### src/rtl/lsu_ctrl_pkg.sv
// Shared constants for the load/store unit: op codes, FSM states,
// and small helpers for size, alignment, byte enables and lane data.
package lsu_ctrl_pkg;

    localparam logic [2:0] LT_LB  = 3'b000;
    localparam logic [2:0] LT_LH  = 3'b001;
    localparam logic [2:0] LT_LW  = 3'b010;
    localparam logic [2:0] LT_LBU = 3'b100;
    localparam logic [2:0] LT_LHU = 3'b101;

    localparam logic [1:0] ST_SB = 2'b00;
    localparam logic [1:0] ST_SH = 2'b01;
    localparam logic [1:0] ST_SW = 2'b10;

    typedef enum logic [1:0] {
        S_IDLE = 2'd0,
        S_WAIT = 2'd1,
        S_RESP = 2'd2
    } lsu_state_e;

    typedef enum logic [1:0] {
        SZ_B   = 2'd0,
        SZ_H   = 2'd1,
        SZ_W   = 2'd2,
        SZ_BAD = 2'd3
    } size_e;

    function automatic size_e load_size(input logic [2:0] lt);
        size_e sz;
        case (lt)
            LT_LB, LT_LBU: sz = SZ_B;
            LT_LH, LT_LHU: sz = SZ_H;
            LT_LW:         sz = SZ_W;
            default:       sz = SZ_BAD;
        endcase
        return sz;
    endfunction

    function automatic size_e store_size(input logic [1:0] st);
        size_e sz;
        case (st)
            ST_SB:   sz = SZ_B;
            ST_SH:   sz = SZ_H;
            ST_SW:   sz = SZ_W;
            default: sz = SZ_BAD;
        endcase
        return sz;
    endfunction

    // Unknown codes are never aligned so they finish as misaligned errors.
    function automatic logic aligned(input size_e sz, input logic [1:0] off);
        logic ok;
        case (sz)
            SZ_B:    ok = 1'b1;
            SZ_H:    ok = ~off[0];
            SZ_W:    ok = (off == 2'b00);
            default: ok = 1'b0;
        endcase
        return ok;
    endfunction

    function automatic logic [3:0] byte_en(input size_e sz, input logic [1:0] off);
        logic [3:0] be;
        case (sz)
            SZ_B:    be = 4'b0001 << off;
            SZ_H:    be = 4'b0011 << off;
            default: be = 4'b1111;
        endcase
        return be;
    endfunction

    function automatic logic [31:0] lane_data(input size_e sz, input logic [31:0] d);
        logic [31:0] w;
        case (sz)
            SZ_B:    w = {4{d[7:0]}};
            SZ_H:    w = {2{d[15:0]}};
            default: w = d;
        endcase
        return w;
    endfunction

endpackage

### src/rtl/lsu_ctrl_load_extend.sv
// Load result formatter: picks the byte/half from the aligned word
// and sign- or zero-extends it according to the load type.
module load_extend
    import lsu_ctrl_pkg::*;
(
    input  logic [31:0] word,
    input  logic [1:0]  offset,
    input  logic [2:0]  ltype,
    output logic [31:0] result
);

    logic [7:0]  b;
    logic [15:0] h;

    assign b = word[{offset, 3'b000} +: 8];
    assign h = offset[1] ? word[31:16] : word[15:0];

    // Extension select; unknown types yield zero.
    always_comb begin
        result = '0;
        case (ltype)
            LT_LB:   result = {{24{b[7]}}, b};
            LT_LBU:  result = {24'd0, b};
            LT_LH:   result = {{16{h[15]}}, h};
            LT_LHU:  result = {16'd0, h};
            LT_LW:   result = word;
            default: result = '0;
        endcase
    end

endmodule

### src/rtl/lsu_ctrl.sv
// Load/store controller: accepts one pipeline memory op at a time,
// drives a held memory request, and returns a one-cycle response.
module lsu_ctrl
    import lsu_ctrl_pkg::*;
#(
    parameter int unsigned TIMEOUT = 16
) (
    input  logic        clk,
    input  logic        rst_n,
    input  logic        req_valid,
    output logic        req_ready,
    input  logic        req_we,
    input  logic [2:0]  req_ltype,
    input  logic [1:0]  req_stype,
    input  logic [31:0] req_addr,
    input  logic [31:0] req_wdata,
    output logic        mem_req,
    output logic        mem_we,
    output logic [31:0] mem_addr,
    output logic [3:0]  mem_be,
    output logic [31:0] mem_wdata,
    input  logic        mem_ack,
    input  logic [31:0] mem_rdata,
    output logic        rsp_valid,
    output logic [31:0] rsp_rdata,
    output logic        rsp_misalign,
    output logic        rsp_timeout
);

    localparam int unsigned CW = (TIMEOUT > 1) ? $clog2(TIMEOUT) : 1;
    localparam logic [CW-1:0] LAST = CW'(TIMEOUT - 1);

    lsu_state_e  state_q;
    logic [CW-1:0] cnt_q;
    logic        we_q;
    logic [2:0]  ltype_q;
    logic [1:0]  off_q;
    logic [29:0] addr_q;
    logic [3:0]  be_q;
    logic [31:0] wdata_q;
    logic [31:0] rdata_q;
    logic        mis_q;
    logic        to_q;

    size_e       sz_in;
    logic        ok_in;
    logic [3:0]  be_in;
    logic [31:0] wd_in;
    logic [31:0] ext;

    assign sz_in = req_we ? store_size(req_stype) : load_size(req_ltype);
    assign ok_in = aligned(sz_in, req_addr[1:0]);
    assign be_in = req_we ? byte_en(sz_in, req_addr[1:0]) : 4'b1111;
    assign wd_in = req_we ? lane_data(sz_in, req_wdata) : 32'd0;

    // Request capture, memory wait with timeout, single-cycle response.
    always_ff @(posedge clk or negedge rst_n) begin
        if (!rst_n) begin
            state_q <= S_IDLE;
            cnt_q   <= '0;
            we_q    <= 1'b0;
            ltype_q <= '0;
            off_q   <= '0;
            addr_q  <= '0;
            be_q    <= '0;
            wdata_q <= '0;
            rdata_q <= '0;
            mis_q   <= 1'b0;
            to_q    <= 1'b0;
        end else begin
            case (state_q)
                S_IDLE: begin
                    if (req_valid) begin
                        we_q    <= req_we;
                        ltype_q <= req_ltype;
                        off_q   <= req_addr[1:0];
                        addr_q  <= req_addr[31:2];
                        be_q    <= be_in;
                        wdata_q <= wd_in;
                        rdata_q <= '0;
                        cnt_q   <= '0;
                        to_q    <= 1'b0;
                        mis_q   <= ~ok_in;
                        state_q <= ok_in ? S_WAIT : S_RESP;
                    end
                end
                S_WAIT: begin
                    if (mem_ack) begin
                        rdata_q <= we_q ? 32'd0 : mem_rdata;
                        state_q <= S_RESP;
                    end else if (cnt_q == LAST) begin
                        to_q    <= 1'b1;
                        state_q <= S_RESP;
                    end else begin
                        cnt_q <= cnt_q + 1'b1;
                    end
                end
                S_RESP: state_q <= S_IDLE;
                default: state_q <= S_IDLE;
            endcase
        end
    end

    load_extend u_ext (
        .word   (rdata_q),
        .offset (off_q),
        .ltype  (ltype_q),
        .result (ext)
    );

    assign req_ready    = (state_q == S_IDLE);
    assign mem_req      = (state_q == S_WAIT);
    assign mem_we       = mem_req & we_q;
    assign mem_addr     = {addr_q, 2'b00};
    assign mem_be       = be_q;
    assign mem_wdata    = wdata_q;
    assign rsp_valid    = (state_q == S_RESP);
    assign rsp_misalign = rsp_valid & mis_q;
    assign rsp_timeout  = rsp_valid & to_q;
    assign rsp_rdata    = (rsp_valid && !we_q && !mis_q && !to_q) ? ext : 32'd0;

endmodule
### config.mk
export PLATFORM = asap7
export DESIGN_NAME = lsu_ctrl
export DESIGN_NICKNAME = d
export VERILOG_FILES = /design/src/rtl/lsu_ctrl_pkg.sv /design/src/rtl/lsu_ctrl_load_extend.sv /design/src/rtl/lsu_ctrl.sv
export SDC_FILE = /design/constraint.sdc
export NUM_CORES = 1
export LEC_CHECK = 0
export ABC_AREA = 1
export BUFFER_PORTS_ARGS = -buffer_cell BUFx3_ASAP7_75t_R
export CORE_ASPECT_RATIO = 1.4
export CORE_MARGIN = 2.5
export CORE_UTILIZATION = 58
export CORNER = TC
export CTS_CLUSTER_DIAMETER = 25
export DETAILED_ROUTE_END_ITERATION = 16
export GPL_TIMING_DRIVEN = 0
export PLACE_DENSITY = 0.88
export SLEW_MARGIN = 20
export SYNTH_ARGS = -nofsm -noshare
export SYNTH_HDL_FRONTEND = slang
export SYNTH_SLANG_ARGS = --single-unit
### constraint.sdc
# times in ps, capacitances in fF
create_clock -name clk -period 680 [get_ports clk]
set_clock_uncertainty 5 [all_clocks]
set_input_delay 136 -clock clk [delete_from_list [all_inputs] [get_ports clk]]
set_output_delay 136 -clock clk [all_outputs]
set_load 2 [all_outputs]
==> results.txt, run 1 <==
----------------------------------------------------
[Finish]
  Total Nets Final ... around 1200
  Count of filler cells inserted in the layout ... 885
  Post-route cell area ... about 130 µm²
  Fraction of layout cells with a size suffix above 1 ... 28.2%
  Count of antenna diodes in the layout ... 0
  Core utilization of the finished layout ... 77.0%
  Layout area overhead ... 29.8%

[Floorplanning]
  Floorplan row count ... 56
  Core area ... 165 µm²
  Starting Density ... between 50% and 60%
  Die Y ... 20.4 µm
  Area enclosed by the die boundary ... approximately 330 µm²
  Top-level port count ... 212
  Horizontal die dimension ... roughly 16 µm

[Clock tree]
  Inserted Clock Buffers ... 9
  Root buffer selected by CTS ... BUFx4
  Max H-tree Level ... 3
  Insertion delay of the later-clocked pin in the worst-skew pair ... about 69 ps
  Post-CTS Resized ... 0
  TritonCTS clock tree ... built
  Clock slew seen by the registers of the worst setup and hold paths ... about 32 ps
  Post-CTS Hold Buffers ... 0
  Total setup buffers inserted after CTS ... 0
  Clk buf depth ... 2
  Sink Count ... roughly 110

[Timing]
  Final-layout setup total negative slack ... 0 ps
  Final worst path period share ... about three quarters
  Post-route minimum period ... between 400 and 500 ps
  Final hold violation count ... 0
  Number of pins with negative max-slew slack in the final report ... 0
  Slew margin rel. ... between 60% and 70%
  Maximum clock frequency ... 2010 MHz
  Setup slack after layout ... about 180 ps
  Setup repair after global routing missed its margin ... false
  Final setup violation count ... 0
  Transition time at the pin with the least slew margin ... approximately 100 ps

[Logic synthesis]
  Leading cell types by total area after synthesis ... DFFASRHQNx1 (43%), OAI21x1 (8.6%), NOR2x1 (7.3%)
  Async set-or-reset flop fraction in the synthesized netlist ... 100%
  Cell type with the highest aggregate area in the netlist ... DFFASRHQNx1
  Most common flop cell mapped by yosys ... DFFASRHQNx1
  Proportion of synthesized chip area in sequential cells ... 43.4%
  Number of distinct library cell variants in the gate-level netlist after synthesis ... 31
  Number of warnings issued by yosys ... 1
  Number of synthesized register bits ... between 100 and 150
  Cells after synthesis ... roughly 750
  Post-synthesis cell area ... between 90 and 100 µm²
  Most common cell in the synthesized netlist ... INVx1
  Fraction of synthesized cell area taken by the top area cell type ... 43.4%
  List of most frequent post-synthesis cells ... INVx1 (152), DFFASRHQNx1 (112), NOR2x1 (82), OAI21x1 (72), AO21x1 (65)
  Post-Syn Area per Cell ... ~0.13 µm²

[Worst setup path]
  Crit Path Class ... reg -> out
  Slowest library cell on the worst path ... DFFASRHQNx1
  Cell breakdown of the critical path ... INVx1 -> OA21x2 -> OAI21x1 -> AOI21x1 -> NOR2x2 -> BUFx4f -> AOI21x1 -> BUFx3
  Maximum cell stage delay along the critical path ... approximately 80 ps
  Arrival time of data at the critical path endpoint ... 356 ps
  Category of the worst setup path capture point ... primary output
  Cell with the most instances on the worst path ... AOI21x1
  Worst Setup Start Kind ... register
  Worst endpoint required time ... 539 ps
  Critical path buffer and inverter count ... 3
  Worst Path Max Fanout ... 10
  Largest delay share family, worst path ... buffers and inverters

[GRT]
  Gr usage total ... a little under a tenth
  Maximum number of pins on one net before global-route repair ... 47
  Grt M2 use ... between 10% and 20%
  M3 Usage GRT ... 19.1%
  Via count of the first global-routing pass ... between 7000 and 8000
  Total congestion overflow after global routing ... 0
  Layer with the highest usage after global routing ... M3
  First-pass GRT wire length ... 3930 µm
  M4 capacity usage during global routing ... around 5.7%

[Routing]
  Vias per std cell ... 6.42
  Antenna Violating Nets Remaining ... 0
  First-pass DRT Iterations ... 3
  Average detailed-routed wire length per instance ... 2.18 µm
  Total detailed-routing wirelength ... about 2600 µm
  Drc violations ... 0
  Vias after detailed routing ... around 7700
  First DRT Iteration DRCs ... just under 200

[Pwr]
  Power density normalized to cell area ... around 7000 nW/µm²
  Leak pwr ... roughly 95 nW
  Worst vdd rail ir drop ... around 2.9 mV

[Run]
  Max cap viols ... 0

[Place]
  Dpl cell area ... around 120 µm²
  Pre-CTS setup slack ... 264 ps
  DP Wirelength ... approximately 2200 µm
  Weighted congestion at the end of routability-driven global placement ... roughly 0.55
  Number of buffers inserted by port buffering ... 207

[Hold path]
  Hold crit path type ... reg -> reg

[Outcome]
  Outcome ... completed

----------------------------------------------------
==> metal layers <==
| layer | wire length (µm) | vias to the layer above | share of wire (%) |
|---|---|---|---|
| M4 | 370 | 146 | 14 |
| M5 | 233 | 0 | 8.9 |
| M1 | - | 2935 | - |
| M7 | 0 | - | 0 |
| M2 | 757 | 4090 | 29 |
| M3 | 1260 | 549 | 48 |
| M6 | 0 | 0 | 0 |
==> kinds of logic (layout without fill, tap and decap cells) <==
logic type      count (synthesis)  in the layout  share of synthesized area (%)
compound gates                223            223                           25.3
buf+inv                       204            429                           11.4
flops                         112            112                           43.4
other cells                     2            114                         0.0895
simple gates                  212            212                           19.8
==> worst paths after layout <==
path                            start            end  slack, ps  cells after the start
setup / recovery             off_q[0]  rsp_rdata[23]        183                      8
hold / removal             rdata_q[0]     rdata_q[0]         49                      1
setup reg to reg           state_q[0]     rdata_q[8]        386                      6
hold reg to reg            rdata_q[0]     rdata_q[0]         49                      1
max in group asynchronous       rst_n    rdata_q[21]        472                      3
min in group asynchronous       rst_n     rdata_q[3]         69                      1
==> worst register-to-register path, stage by stage (launching register included) <==
cell	delay, ps
DFFASRHQNx1	89
AND3x1	36
BUFx3	27
AOI21x1	28
BUFx2	44
OR3x1	37
OAI21x1	10
==> metrics by stage <==
step / hold slack (ps) / std cells / power (W)
2_1_floorplan: 49.7 / 865 / 0.000652
3_3_place_gp: 51.0 / 1184 / 0.000802
3_5_place_dp: 51.3 / 1186 / 0.000809
4_1_cts: 49.8 / 1202 / 0.000911
5_1_grt: 51.2 / 1202 / 0.000941
6_report: 49.2 / 1202 / 0.000908
==> cells in the final DEF (no fill, tap or decap), drive strengths merged <==
cell and instances:
OA21 10, INV 162, BUF 265, OAI22 7, AOI22 15, CKINVDC 2
AO21 65, AND2 10, AOI21 45, TIELO 2, OR2 1, OAI21 72
NOR2 87, DFFASRHQN 112, AND3 10, TIEHI 112, OR3 35, OR4 14
NAND2 54, AO22 9, AND4 1
==> layout make-up <==
class                           instances  area [µm²]  area share (%)
Clock inverter                          6        1.01           0.792
Buffer                                 46        4.07            3.20
Tap cell                              112        3.27            2.57
Sequential cell                       112        42.5            33.4
Inverter                              158        7.09            5.58
Clock buffer                           10        1.12           0.884
Multi-Input combinational cell        435        44.1            34.7
Tie cell                              114        4.99            3.93
Timing Repair Buffer                  209        18.9            14.9
==> sequential cells by signal, summed over array words and instances (netlist names) <==
signal and cells:
mem_wdata 32, rdata_q 32, addr_q 30, cnt_q 4
mem_be 4, ltype_q 3, off_q 2, state_q 2
mis_q 1, to_q 1, we_q 1
==> report_power, final <==
group / switching, W / total (W) / internal, W / leakage [nW]
sequential: 0.0000562 / 0.000322 / 0.000266 / 17.8
clock: 0.0000703 / 0.000106 / 0.0000358 / 2.10
combinational: 0.000278 / 0.000480 / 0.000202 / 75.2
No activity file was read; power rests on OpenSTA's default activity.
==> inputs of run 2 (changes only) <==
CORE_UTILIZATION = 54   (was 58)
PLACE_DENSITY = 0.83   (was 0.88)
clock period = 520 ps   (was 680 ps; I/O delays follow)
==> run 2 against run 1 <==
Effect of this change: sequential power increased by 30%; sequential share of layout area down 0.061 points; critical path depth increased by 1; critical path type unchanged; register-to-register slack got worse by 160 ps; combinational power is 31% higher; cell area is 0.18% higher.
==> results.txt, run 2 (synthesis gave the netlist of run 1 again) <==
----------------------------------------------------
[Outcome]
  Outcome ... completed (unchanged)

[Routing]
  Vias per std cell ... 6.33 (was 6.42)
  Drc violations ... 0 (unchanged)
  Vias after detailed routing ... 7640 (was 7720)
  Total detailed-routing wirelength ... 2650 µm (was 2620 µm)
  Antenna Violating Nets Remaining ... 0 (unchanged)
  First DRT Iteration DRCs ... 176 (was 194)
  Average detailed-routed wire length per instance ... 2.20 µm (was 2.18 µm)
  First-pass DRT Iterations ... 4 (was 3)

[Clock tree]
  Max H-tree Level ... 3 (unchanged)
  Inserted Clock Buffers ... 9 (unchanged)
  Post-CTS Resized ... 0 (unchanged)
  Root buffer selected by CTS ... BUFx4 (unchanged)
  TritonCTS clock tree ... built (unchanged)
  Clock slew seen by the registers of the worst setup and hold paths ... 35 ps (was 32 ps)
  Post-CTS Hold Buffers ... 0 (unchanged)
  Total setup buffers inserted after CTS ... 0 (unchanged)
  Insertion delay of the later-clocked pin in the worst-skew pair ... 70 ps (was 69 ps)
  Clk buf depth ... 2 (unchanged)
  Sink Count ... 112 (unchanged)

[Worst setup path]
  Worst endpoint required time ... 411 ps (was 539 ps)
  Arrival time of data at the critical path endpoint ... 359 ps (was 356 ps)
  Worst reg2reg path startpoint ... state_q[0] (unchanged)
  Crit Path Class ... reg -> out (unchanged)
  Timing startpoint of the critical path ... ltype_q[1] (was off_q[0])
  Register-to-register path setup slack ... 227 ps (was 386 ps)
  Worst Path Max Fanout ... 10 (unchanged)
  Category of the worst setup path capture point ... primary output (unchanged)
  Worst r2r dst ... rdata_q[17] (was rdata_q[8])
  Cell depth of the worst flop-to-flop path ... 6 (unchanged)
  Worst Setup Start Kind ... register (unchanged)

[Pwr]
  Switching Fraction ... 44.5% (was 44.6%)
  Power density normalized to cell area ... 9320 nW/µm² (was 7160 nW/µm²)
  Leak pwr ... 95.3 nW (was 95.2 nW)
  Portion of total power attributed to the clock network ... 11.6% (was 11.7%)
  Seq pwr share ... 35.4% (about the same)
  Internal cell power ... 0.000657 W (was 0.000503 W)
  Worst vdd rail ir drop ... 4.10 mV (was 2.86 mV)
  Switching power ... 0.000528 W (was 0.000405 W)
  Sum of internal, switching and leakage power ... 0.00119 W (was 0.000908 W)
  Comb pwr share ... 52.9% (about the same)

[Place]
  Weighted congestion at the end of routability-driven global placement ... 0.551 (was 0.553)
  DP Wirelength ... 2230 µm (was 2190 µm)
  Number of buffers inserted by port buffering ... 207 (unchanged)
  Placed Instances ... 1190 (was 1186)

[Timing]
  Maximum clock frequency ... about 2100 MHz
  Setup repair after global routing missed its margin ... false (unchanged)
  Transition time at the pin with the least slew margin ... 83.1 ps (was 98.0 ps)
  Final-layout setup total negative slack ... 0 ps (unchanged)
  Slew margin rel. ... 74.0% (was 69.4%)
  Final worst path period share ... roughly 90%
  Post-route minimum period ... approximately 470 ps
  Final hold violation count ... 0 (unchanged)
  Number of pins with negative max-slew slack in the final report ... 0 (unchanged)
  Final setup violation count ... 0 (unchanged)

[Floorplanning]
  Top-level port count ... 212 (unchanged)
  Area enclosed by the die boundary ... 343 µm² (was 325 µm²)
  Floorplan row count ... 58 (was 56)
  Horizontal die dimension ... 16.4 µm (was 16.0 µm)
  Die Y ... 20.9 µm (was 20.4 µm)
  Core area ... 177 µm² (was 165 µm²)
  Starting Density ... 55.3% (was 59.3%)

[Finish]
  Total Nets Final ... 1191 (unchanged)
  Most frequent cells in the layout ... BUFx3 (224), INVx1 (152), DFFASRHQNx1 (112), TIEHIx1 (112), NOR2x1 (82) (unchanged)
  Fraction of layout cells with a size suffix above 1 ... 28.2% (unchanged)
  Layout area overhead ... 30.1% (was 29.8%)
  Count of filler cells inserted in the layout ... 1013 (was 885)
  Final non-filler cell total ... 1206 (was 1202)
  Area of all sequential standard cells ... 42.5 µm² (unchanged)
  Most common cell after layout, fill and taps aside ... BUFx3 (unchanged)
  Count of antenna diodes in the layout ... 0 (unchanged)
  Combined area of the multi-input logic cells ... 44.1 µm² (unchanged)

[GRT]
  Via count of the first global-routing pass ... 7195 (was 7235)
  First-pass GRT wire length ... 4000 µm (was 3930 µm)
  Total congestion overflow after global routing ... 0 (unchanged)
  Gr usage total ... 9.29% (was 9.47%)
  Maximum number of pins on one net before global-route repair ... 48 (was 47)

[Run]
  Max cap viols ... 0 (unchanged)

[Hold path]
  Hold crit path type ... in -> async (was reg -> reg)

----------------------------------------------------
## run 2: power by group through the flow
stage               Combinational, W  Clock, W  Sequential, W
floorplan                   0.000436         0       0.000416
global placement            0.000624         0       0.000427
detailed placement          0.000632         0       0.000428
CTS                         0.000633  0.000138       0.000421
global route                0.000659  0.000145       0.000426
finish                      0.000627  0.000138       0.000420
## run 2: layout make-up
cell class                      count  area share, %
Multi-Input combinational cell    435           34.7
Tap cell                          116           2.66
Tie cell                          114           3.92
Buffer                             46           3.20
Inverter                          158           5.57
Clock buffer                       10          0.860
Sequential cell                   112           33.4
Timing Repair Buffer              209           14.9
Clock inverter                      6          0.814
## run 2: how the worst max path moves through the flow
stage                         end  cells past startpoint
global placement    rsp_rdata[30]                      9
CTS                 rsp_rdata[27]                      9
finish              rsp_rdata[27]                      9
detailed placement  rsp_rdata[27]                      9
global route        rsp_rdata[29]                      9
floorplan           rsp_rdata[21]                      8
## run 2: per-layer routing
metal	wire length [µm]	track usage, %	share of wire [%]
M2	777	16.6	29
M3	1280	19.1	48
M4	388	5.75	15
M5	205	4.23	7.7
M6	0	0	0
M7	0	0	0
## run 2: through the flow
step                worst slack, ps  hold WS (ps)  cell area (µm²)  utilization, %
finish                         51.9          29.6              127            72.0
global route                   38.3          26.8              127            72.0
CTS                            54.8          30.5              127            72.0
detailed placement              135          51.4              125            70.8
global placement                137          51.1              124            70.3
floorplan                       171          49.7              103               -
## run 2: critical path: stages, from the launching register on
cell and delay [ps]:
DFFASRHQNx1 65, BUFx6f 27, INVx3 14, NOR2x2 30, NAND2x1 32, NOR2x1 20
NOR2x2 27, BUFx4f 35, AOI21x1 13, BUFx3 22
